--- src/rtl/tx_uart_drain.sv ---
// Drains 32-bit words from a registered-read TX FIFO and sends each one as four
// UART 8N1 frames on txd, least significant byte first.
module tx_uart_drain #(
   parameter int CLKS_PER_BIT = 868,
   parameter int RD_LATENCY   = 2
) (
   input  logic        clk,
   input  logic        rst_n,
   input  logic        fifo_empty,
   input  logic [31:0] fifo_dout,
   output logic        fifo_re,
   output logic        txd,
   output logic        busy
);

   localparam int BAUD_W = $clog2(CLKS_PER_BIT);
   localparam int CAP_W  = $clog2(RD_LATENCY + 1);

   localparam logic [BAUD_W-1:0] BAUD_RELOAD   = BAUD_W'(CLKS_PER_BIT - 1);
   localparam logic [CAP_W-1:0]  CAP_LOAD      = CAP_W'(RD_LATENCY);
   localparam logic [CAP_W-1:0]  CAP_LAST_WAIT = CAP_W'(2);
   localparam logic [CAP_W-1:0]  CAP_FIRE      = CAP_W'(1);

   localparam logic [2:0] IDLE  = 3'd0;
   localparam logic [2:0] REQ   = 3'd1;
   localparam logic [2:0] WAIT  = 3'd2;
   localparam logic [2:0] START = 3'd3;
   localparam logic [2:0] DATA  = 3'd4;
   localparam logic [2:0] STOP  = 3'd5;

   logic [2:0]        state;
   logic [BAUD_W-1:0] baud;
   logic [CAP_W-1:0]  cap_cnt;
   logic [1:0]        byte_idx;
   logic [2:0]        bit_idx;
   logic [2:0]        bit_nxt;
   logic [31:0]       shift_word;
   logic              cap_en;

   assign bit_nxt = bit_idx + 3'd1;

   // The read data lands one edge into the start bit; the start bit level does
   // not depend on it, which is why CLKS_PER_BIT must be at least 2.
   assign cap_en = (cap_cnt == CAP_FIRE);

   always_ff @(posedge clk) begin
      if (cap_en) shift_word <= fifo_dout;
   end

   always_ff @(posedge clk or negedge rst_n) begin
      if (!rst_n) begin
         state    <= IDLE;
         txd      <= 1'b1;
         fifo_re  <= 1'b0;
         busy     <= 1'b0;
         baud     <= '0;
         cap_cnt  <= '0;
         byte_idx <= '0;
         bit_idx  <= '0;
      end else begin
         fifo_re <= 1'b0;
         if (cap_cnt != '0) cap_cnt <= cap_cnt - CAP_W'(1);
         if (baud != '0) baud <= baud - BAUD_W'(1);

         case (state)
            IDLE: begin
               txd <= 1'b1;
               if (!fifo_empty) begin
                  state   <= REQ;
                  fifo_re <= 1'b1;
                  busy    <= 1'b1;
               end
            end
            REQ: begin
               cap_cnt  <= CAP_LOAD;
               byte_idx <= '0;
               if (RD_LATENCY == 1) begin
                  state <= START;
                  txd   <= 1'b0;
                  baud  <= BAUD_RELOAD;
               end else begin
                  state <= WAIT;
               end
            end
            WAIT: begin
               if (cap_cnt == CAP_LAST_WAIT) begin
                  state <= START;
                  txd   <= 1'b0;
                  baud  <= BAUD_RELOAD;
               end
            end
            START: begin
               if (baud == '0) begin
                  state   <= DATA;
                  bit_idx <= '0;
                  txd     <= shift_word[{byte_idx, 3'd0}];
                  baud    <= BAUD_RELOAD;
               end
            end
            DATA: begin
               if (baud == '0) begin
                  baud <= BAUD_RELOAD;
                  if (bit_idx == 3'd7) begin
                     state <= STOP;
                     txd   <= 1'b1;
                  end else begin
                     bit_idx <= bit_nxt;
                     txd     <= shift_word[{byte_idx, bit_nxt}];
                  end
               end
            end
            STOP: begin
               if (baud == '0) begin
                  if (byte_idx != 2'd3) begin
                     byte_idx <= byte_idx + 2'd1;
                     state    <= START;
                     txd      <= 1'b0;
                     baud     <= BAUD_RELOAD;
                  end else begin
                     state <= IDLE;
                     busy  <= 1'b0;
                  end
               end
            end
            default: begin
               state <= IDLE;
               txd   <= 1'b1;
               busy  <= 1'b0;
            end
         endcase
      end
   end

endmodule

--- config.mk ---
export PLATFORM = ihp-sg13g2
export DESIGN_NAME = tx_uart_drain
export DESIGN_NICKNAME = d
export VERILOG_FILES = /design/src/rtl/tx_uart_drain.sv
export SDC_FILE = /design/constraint.sdc
export NUM_CORES = 1
export LEC_CHECK = 0
export ABC_AREA = 1
export BUFFER_PORTS_ARGS = -buffer_cell sg13g2_buf_2
export CAP_MARGIN = 20
export CORE_UTILIZATION = 50
export CTS_CLUSTER_DIAMETER = 30
export DETAILED_ROUTE_END_ITERATION = 12
export GPL_TIMING_DRIVEN = 1
export PLACE_DENSITY = 0.72
export SLEW_MARGIN = 0
export SYNTH_ARGS = -nofsm -noshare
export SYNTH_HDL_FRONTEND = slang
export SYNTH_SLANG_ARGS = --single-unit
--- constraint.sdc ---
create_clock -name clk -period 1.4 [get_ports clk]
set_input_delay 0.28 -clock clk [delete_from_list [all_inputs] [get_ports clk]]
set_output_delay 0.28 -clock clk [all_outputs]
set_load 0.03 [all_outputs]
==> results.py, run 1 <==
metrics = {
    "yosys": {
        "synthCells": 306,
        "ys_types": 25,
        "avgSynthCellArea_um2": 16.2,
        "ys_warn_count": 1,
        "synth_area_um2": 4960,
        "yosysSeqAreaShare_pct": 54.4,
        "yosys_register_bits": 55,
    },
    "floorplan": {
        "die_area_um2": 18100,
        "core_um2": 9340,
        "die_height_um": 135,
        "taps": 0,
        "ios": 38,
        "die_w_um": 135,
        "start_util_pct": 53.0,
        "rows": 25,
    },
    "critical_path": {
        "worstSetupEndpointType": "flip-flop",
        "crit_path_max_fanout": 6,
        "crit_type": "reg -> reg",
        "cp_data_arrival_time_ns": 1.43,
        "cp.required_ns": 1.51,
        "cp-start-kind": "flip-flop",
    },
    "cts": {
        "clockBufferDepth": 2,
        "clk_latency_ns": 0.23,
        "cts_hold_buf": 0,
        "clock-sinks": 55,
        "cts-root-buf": "buf_4",
        "cts_tree": "built",
        "cts_htree_levels": 3,
        "numCtsBuffers": 9,
        "path_clk_slew_ns": 0.05,
    },
    "global_routing": {
        "grt_pass1_wl_um": 13000,
        "antenna_found_initial": 0,
        "grt_use_total_pct": 6.38,
        "grt.overflow.total": 0,
        "grt_pass1_vias": 2276,
        "grt_max_degree": 9,
    },
    "route": {
        "first_pass_iters": 4,
        "drc": 0,
        "drtIter0Drc": 99,
        "ant_nets": 0,
        "drt-metal2-wl_um": 4180,
        "drt-total-wl_um": 8040,
        "viasPerCell": 5.27,
        "num_vias": 2108,
        "dr_wl_metal4_um": 211,
        "dr_wl_metal3_um": 3650,
        "wl_per_cell_um": 20.1,
    },
    "sta": {
        "drv_fanout": 0,
        "whs_ns": 0.176,
        "tightest_slew_ns": 0.254,
        "period_needed_ns": 1.32,
        "finalSetupTns_ns": 0,
        "setup_viol": 0,
        "slew_violations": 0,
        "hold_viol_final": 0,
        "fmax_mhz": 758,
        "worst_clock_skew_ns": 0.00594,
        "final.setup.worst_slack_ns": 0.0801,
        "slew_headroom_pct": 89.9,
        "period_share_pct": 94.3,
    },
    "finish": {
        "nNetsFinal": 436,
        "final_util_pct": 61.8,
        "antenna_cells": 0,
        "fill_cells": 498,
        "instances_no_fill": 400,
        "syn_to_final_growth_pct": 16.6,
        "register_area_um2": 2700,
        "multi_input_area_um2": 2000,
        "stdcell_area_um2": 5780,
        "drive_gt1_share_pct": 16.0,
    },
    "power_and_ir_drop": {
        "ir_drop_mv": 7.42,
        "power.leakage_nw": 252,
        "finalPower_mw": 2.80,
        "powerDensity_nw_per_um2": 485,
    },
    "place": {
        "place_area_um2": 5570,
        "dp.cells": 383,
        "pre_cts_ws_ns": 0.0524,
        "globalplace.congestion": 0.485,
        "hpwl_um": 6390,
        "io_buffers": 37,
    },
    "flow_run": {
        "maxCapViolCount": 0,
    },
    "run_status": {
        "outcome": "finished clean",
    },
    "hold_path": {
        "hp-class": "in -> reg",
    },
}
==> flip-flops by register name, summed over array words and instances, names as in the netlist <==
name and flops:
baud 10, bit_idx 3, busy 1, byte_idx 2, cap_cnt 2, fifo_re 1, shift_word 32, state 3
txd 1
==> critical path: stages, from the launching register on <==
cell,delay [ns]
dfrbpq_1,0.22
nor2_2,0.09
nand4_1,0.15
nor3_2,0.14
nand4_1,0.11
buf_2,0.13
inv_2,0.04
o21ai_1,0.12
nand3b_1,0.16
o21ai_1,0.05
==> final timing paths <==
path / from / slack (ns) / endpoint / cells past startpoint
max in group asynchronous: rst_n / 0.82 / cap_cnt[1]$_DFFE_PN0P_ / 2
worst min register to register: busy$_DFFE_PN0P_ / 0.31 / busy$_DFFE_PN0P_ / 2
worst min-delay path: fifo_empty / 0.18 / fifo_re$_DFF_PN0_ / 2
min in group asynchronous: rst_n / 0.27 / baud[7]$_DFF_PN0_ / 1
worst max register to register: baud[0]$_DFF_PN0_ / 0.08 / bit_idx[1]$_DFFE_PN0P_ / 9
worst max-delay path: baud[0]$_DFF_PN0_ / 0.08 / bit_idx[1]$_DFFE_PN0P_ / 9
==> area by class of cell <==
type                            instances  area share, %
Sequential cell                        55           46.7
Multi-Input combinational cell        206           34.6
Timing Repair Buffer                   59           8.63
Tie cell                               32           4.02
Inverter                               38           3.70
Clock buffer                            9           2.26
Clock inverter                          1         0.0942
==> what timing repair did <==
action | CTS | global route
endpoints found under the setup margin | 0 | 4
setup buffers | 0 | 7
resized for setup | 0 | 6
==> cell usage in the layout (no fill, tap or decap), types with 2 or more instances in the layout <==
cell type and instances:
nand4_1 3, nand2_1 59, buf_1 20, nand2b_1 2, nor2b_1 9, nand2_2 4
nand3_1 7, buf_4 9, inv_2 4, mux2_1 27, dfrbpq_1 54, o21ai_1 21
tiehi 32, buf_2 39, a22oi_1 3, a21oi_1 20, nor2_1 38, inv_1 35
nor2_2 5, xor2_1 2
==> power by group <==
| group | total (mW) | switching [mW] | internal [mW] |
|---|---|---|---|
| clock network | 0.564 | 0.325 | 0.240 |
| registers | 2.14 | 0.0153 | 2.13 |
| logic | 0.0948 | 0.0424 | 0.0523 |
==> cell families after synthesis <==
family                 count (synthesis)  synth area share (%)
AND/OR/NAND/NOR                      130                  20.7
buffers and inverters                 44                  5.31
AO/OA/AOI/OAI                         46                  8.71
other                                  1                 0.146
multiplexers                          27                  9.89
XOR/XNOR                               3                 0.879
flip-flops                            55                  54.4
==> synthesized netlist by cell type <==
cell / number / area, um2
nor2b_1: 9 / 81.6
a21oi_2: 1 / 14.5
nand2_1: 59 / 428
buf_1: 5 / 36.3
o21ai_1: 21 / 191
buf_4: 1 / 14.5
xnor2_1: 1 / 14.5
nand2b_1: 2 / 18.1
nand4_1: 3 / 32.7
dfrbpq_1: 55 / 2690
inv_2: 3 / 21.8
nand3b_1: 1 / 12.7
nor2_2: 2 / 21.8
tiehi: 1 / 7.26
nor2_1: 41 / 298
a21oi_1: 20 / 181
inv_1: 35 / 191
a21o_1: 1 / 12.7
nor3_1: 1 / 9.07
nand3_1: 7 / 63.5
xor2_1: 2 / 29.0
nor3_2: 1 / 16.3
a22oi_1: 3 / 32.5
mux2_1: 27 / 490
nand2_2: 4 / 43.5
==> per-layer routing <==
| metal | global-route usage, % | share of wire (%) | up-vias |
|---|---|---|---|
| Metal1 | - | - | 1182 |
| Metal2 | 15.0 | 52 | 885 |
| Metal3 | 10.8 | 45 | 41 |
| Metal4 | 0.130 | 2.6 | 0 |
| Metal5 | 0 | 0 | - |
(Power assumes the default switching activity.)
==> run 2, diff against run 1 <==
- CORE_MARGIN: default -> 25
- REMOVE_ABC_BUFFERS: default -> 1
==> run 2 against run 1 <==
- sequential cell count did not move
- global-route usage fell by 0.97 points
- die area rose by 24%
- total power fell by 0.47%
- largest power group unchanged
- clock power fell by 2%
- critical path depth rose by 1
- via count fell by 1.7%
- combinational power fell by 1%
- critical path type unchanged
- sequential share of layout area fell by 0.15 points
==> results.py, run 2 (same netlist as run 1, synthesis figures left out) <==
metrics = {
    "run_status": {
        "outcome": "finished clean",
    },
    "critical_path": {
        "startpoint": "baud[0]$_DFF_PN0_",
        "crit_path_end": "txd$_DFFE_PN1P_",
        "worstSetupEndpointType": "flip-flop",
        "worstRegToRegCells": 10,
        "rr_endpoint": "txd$_DFFE_PN1P_",
        "crit_type": "reg -> reg",
        "rrSetupSlack_ns": 0.14,
        "cp-start-kind": "flip-flop",
        "cp.required_ns": 1.52,
        "crit_path_max_fanout": 7,
        "cp_data_arrival_time_ns": 1.38,
        "r2r-start": "baud[0]$_DFF_PN0_",
    },
    "finish": {
        "largest_reg_flops": 32,
        "antenna_cells": 0,
        "final_common_cell": "nand2_1",
        "stdcell_area_um2": 5800,
        "instances_no_fill": 398,
        "final_util_pct": 62.0,
        "nNetsFinal": 434,
        "largestRegisters": "shift_word x32, baud x10",
        "drive_gt1_share_pct": 17.3,
        "mostFrequentLayoutCells": "nand2_1, dfrbpq_1, buf_2",
        "syn_to_final_growth_pct": 17.0,
        "fill_cells": 501,
        "largest-register": "shift_word",
    },
    "place": {
        "io_buffers": 37,
        "hpwl_um": 6730,
        "place_area_um2": 5630,
        "pre_cts_ws_ns": 0.0837,
        "globalplace.congestion": 0.488,
        "dp.cells": 387,
    },
    "floorplan": {
        "ios": 38,
        "rows": 25,
        "core_um2": 9340,
        "start_util_pct": 53.0,
        "die_area_um2": 22400,
        "die_w_um": 150,
        "die_height_um": 150,
        "taps": 0,
    },
    "sta": {
        "slew_violations": 0,
        "period_share_pct": 90.2,
        "slew_headroom_pct": 89.9,
        "hold_viol_final": 0,
        "final.setup.worst_slack_ns": 0.137,
        "period_needed_ns": 1.26,
        "worst_clock_skew_ns": 0.00444,
        "whs_ns": 0.176,
        "fmax_mhz": 792,
        "drv_fanout": 0,
        "finalSetupTns_ns": 0,
        "setup_viol": 0,
        "tightest_slew_ns": 0.254,
    },
    "power_and_ir_drop": {
        "powerDensity_nw_per_um2": 481,
        "ir_drop_mv": 6.05,
        "finalPower_mw": 2.79,
        "power.leakage_nw": 248,
    },
    "cts": {
        "clk_latency_ns": 0.23,
        "cts-root-buf": "buf_4",
        "cts_htree_levels": 3,
        "path_clk_slew_ns": 0.05,
        "cts_tree": "built",
        "clockBufferDepth": 2,
        "cts_hold_buf": 0,
        "clock-sinks": 55,
        "numCtsBuffers": 9,
    },
    "global_routing": {
        "grt_pass1_wl_um": 13500,
        "grt_pass1_vias": 2287,
        "grt.overflow.total": 0,
        "grt_use_total_pct": 5.41,
        "grt_max_degree": 9,
        "antenna_found_initial": 0,
    },
    "route": {
        "num_vias": 2073,
        "wl_per_cell_um": 20.7,
        "ant_nets": 0,
        "drt-total-wl_um": 8240,
        "drtIter0Drc": 138,
        "drc": 0,
        "first_pass_iters": 4,
        "viasPerCell": 5.21,
    },
    "flow_run": {
        "maxCapViolCount": 0,
    },
    "hold_path": {
        "hp-class": "in -> reg",
    },
}
==> run 2: changes by cell type in the layout (fill, tap and decap cells not counted), sizes merged <==
cell,change
buf,-2
==> run 2: layout make-up <==
| class | count | area, um2 | share of cell area [%] |
|---|---|---|---|
| flip-flops and latches | 55 | 2700 | 46.5 |
| multi-input cells | 206 | 2000 | 34.6 |
| repair buffers | 57 | 513 | 8.86 |
| tie cells | 32 | 232 | 4.01 |
| inverters | 38 | 214 | 3.69 |
| clock buffers | 9 | 131 | 2.25 |
| clock inverters | 1 | 5.44 | 0.0939 |
==> run 2: worst min-delay path by stage <==
stage                                   end  slack [ns]               startpoint  cells past startpoint
global route              fifo_re$_DFF_PN0_        0.16               fifo_empty                      2
floorplan           shift_word[9]$_DFFE_PP_        0.27  shift_word[9]$_DFFE_PP_                      2
detailed placement          txd$_DFFE_PN1P_        0.29          txd$_DFFE_PN1P_                      2
CTS                       fifo_re$_DFF_PN0_        0.17               fifo_empty                      2
global placement    shift_word[9]$_DFFE_PP_        0.28  shift_word[9]$_DFFE_PP_                      2
finish                    fifo_re$_DFF_PN0_        0.18               fifo_empty                      2
==> run 2: where the power goes <==
| group | switching, mW | internal [mW] |
|---|---|---|
| logic | 0.0414 | 0.0523 |
| clock network | 0.312 | 0.239 |
| registers | 0.0152 | 2.13 |
==> run 2: critical path, cell delays in order, from the launching register on <==
cell and delay (ns):
dfrbpq_2 0.21, nor2_2 0.09, nand4_1 0.16, nor3_2 0.13
nand4_1 0.11, buf_4 0.13, nand2_2 0.05, nand2b_1 0.08
nor2_1 0.07, nand3_1 0.08, nand2_1 0.04
==> run 2: metal layers <==
| layer | track usage (%) | wire, um | up-vias |
|---|---|---|---|
| Metal1 | - | - | 1176 |
| Metal2 | 13.5 | 4290 | 863 |
| Metal4 | 0 | 205 | 0 |
| Metal3 | 8.70 | 3750 | 34 |
| Metal5 | 0 | 0 | - |
==> run 2: timing repair <==
action                                  in CTS  in global routing
endpoints found under the setup margin       0                 13
setup buffers                                0                  1
gates resized for setup                      0                  9
==> run 3, diff against run 2 <==
==> constraint.sdc (replaced) <==
create_clock -name clk -period 1.2 [get_ports clk]
set_input_delay 0.12 -clock clk [delete_from_list [all_inputs] [get_ports clk]]
set_output_delay 0.12 -clock clk [all_outputs]
set_load 0.03 [all_outputs]
==> run 3 against run 2 <==
- the flow now finishes with violations (negative setup slack)
- worst hold slack worse by 0.11 ns
- first-iteration DRC count is 19% higher
- largest power group unchanged
- total power is 17% higher
- via count is 7.9% higher
- core utilization is 2.3 points higher
- maximum frequency is 2.4% higher
- setup slack worse by 0.17 ns
- highest routed layer unchanged
- clock skew is 0.0012 ns higher
==> results.py, run 3 (same netlist as run 1, synthesis figures left out) <==
metrics = {
    "run_status": {
        "outcome": "complete, but fails checks",
        "violations": "negative setup slack",
    },
    "finish": {
        "largestRegisters": "shift_word x32, baud x10",
        "drive_gt1_share_pct": 20.9,
        "fill_cells": 489,
        "instances_no_fill": 417,
        "largest-register": "shift_word",
        "antenna_cells": 0,
        "multi_input_area_um2": 2050,
        "final_util_pct": 64.3,
        "syn_to_final_growth_pct": 21.2,
        "largest_reg_flops": 32,
        "nNetsFinal": 453,
        "register_area_um2": 2700,
        "stdcell_area_um2": 6010,
        "final_common_cell": "nand2_1",
        "mostFrequentLayoutCells": "nand2_1, dfrbpq_1, buf_2",
    },
    "hold_path": {
        "hp-class": "in -> reg",
        "hp-start": "fifo_dout[16]",
    },
    "global_routing": {
        "grt_pass1_vias": 2279,
        "grt_pass1_wl_um": 13600,
        "grt.overflow.total": 0,
        "antenna_found_initial": 0,
        "grt_max_degree": 9,
        "grt_use_total_pct": 5.51,
    },
    "cts": {
        "clockBufferDepth": 2,
        "clk_latency_ns": 0.23,
        "path_clk_slew_ns": 0.05,
        "cts_tree": "built",
        "cts_htree_levels": 3,
        "numCtsBuffers": 9,
        "clock-sinks": 55,
        "cts-root-buf": "buf_4",
    },
    "floorplan": {
        "die_w_um": 150,
        "ios": 38,
        "die_height_um": 150,
        "taps": 0,
        "start_util_pct": 53.0,
        "core_um2": 9340,
        "die_area_um2": 22400,
        "rows": 25,
    },
    "critical_path": {
        "max_stage_delay_ns": 0.19,
        "r2r-start": "baud[2]$_DFF_PN0_",
        "crit_path_cell_trace": "inv_1 > nand4_1 > nor3_2 > nand4_1 > buf_4 > nand2_2 > inv_2 > nor2_2 > nand2_2 > o21ai_1",
        "startpoint": "baud[2]$_DFF_PN0_",
        "crit_type": "reg -> reg",
        "cp.required_ns": 1.31,
        "crit_path_max_fanout": 7,
        "cp-start-kind": "flip-flop",
        "cp_data_arrival_time_ns": 1.34,
        "cp_slowest_cell": "dfrbpq_1",
        "worstSetupEndpointType": "flip-flop",
    },
    "place": {
        "hpwl_um": 6860,
        "io_buffers": 37,
        "pre_cts_ws_ns": -0.00944,
        "place_area_um2": 5680,
        "dp.cells": 394,
        "globalplace.congestion": 0.488,
    },
    "flow_run": {
        "maxCapViolCount": 0,
    },
    "route": {
        "viasPerCell": 5.36,
        "drc": 0,
        "drtIter0Drc": 164,
        "ant_nets": 0,
        "wl_per_cell_um": 21.1,
        "num_vias": 2237,
        "first_pass_iters": 4,
        "drt-total-wl_um": 8790,
    },
    "sta": {
        "drv_fanout": 0,
        "period_needed_ns": 1.23,
        "hold_viol_final": 0,
        "rsz0062_at_grt": "true",
        "whs_ns": 0.0639,
        "tightest_slew_ns": 0.227,
        "slew_violations": 0,
        "setup_viol": 6,
        "finalSetupTns_ns": -0.123,
        "slew_headroom_pct": 91.0,
        "final.setup.worst_slack_ns": -0.0334,
        "worst_clock_skew_ns": 0.00565,
        "period_share_pct": 103,
        "fmax_mhz": 811,
    },
    "power_and_ir_drop": {
        "powerDensity_nw_per_um2": 543,
        "power.leakage_nw": 240,
        "ir_drop_mv": 5.20,
        "finalPower_mw": 3.26,
    },
}
[run 3: repair_timing]
item | in CTS | in global routing
hold buffers | 0 | 1
resized for setup | 3 | 23
pin swaps | 0 | 6
setup buffers | 2 | 10
hold endpoints to repair | 0 | 1
setup endpoints to repair | 6 | 17
gates cloned | 0 | 0
[run 3: per-layer routing]
layer	wire (um)	track usage (%)
Metal2	4710	13.9
Metal3	3890	8.76
Metal4	195	0
Metal5	0	0
[run 3: path summary, 6_finish.rpt]
path / to / slack (ns) / cells past startpoint
max: state[1]$_DFFE_PN0P_ / -0.03 / 10
min: shift_word[16]$_DFFE_PP_ / 0.06 / 3
max reg2reg: state[1]$_DFFE_PN0P_ / -0.03 / 10
min reg2reg: shift_word[10]$_DFFE_PP_ / 0.30 / 2
max in group asynchronous: byte_idx[1]$_DFFE_PN0P_ / 0.78 / 2
min in group asynchronous: cap_cnt[1]$_DFFE_PN0P_ / 0.12 / 1
[run 3: layout make-up]
cell class              instances  share of cell area, %
clock buffers                   9                   2.17
multi-input cells             206                   34.2
inverters                      38                   3.68
tie cells                      32                   3.87
flip-flops and latches         55                   45.0
repair buffers                 76                   11.0
clock inverters                 1                 0.0906
[run 3: report_power, final]
| part | switching (mW) | internal (mW) |
|---|---|---|
| clock network | 0.371 | 0.279 |
| registers | 0.0192 | 2.48 |
| logic | 0.0492 | 0.0628 |
[run 3: worst max-delay path: cells and delay by family (launching register included)]
kind	cells	cell delay [ns]
buffers and inverters	3	0.24
AND/OR/NAND/NOR	6	0.58
AO/OA/AOI/OAI	1	0.09
flip-flops	1	0.19
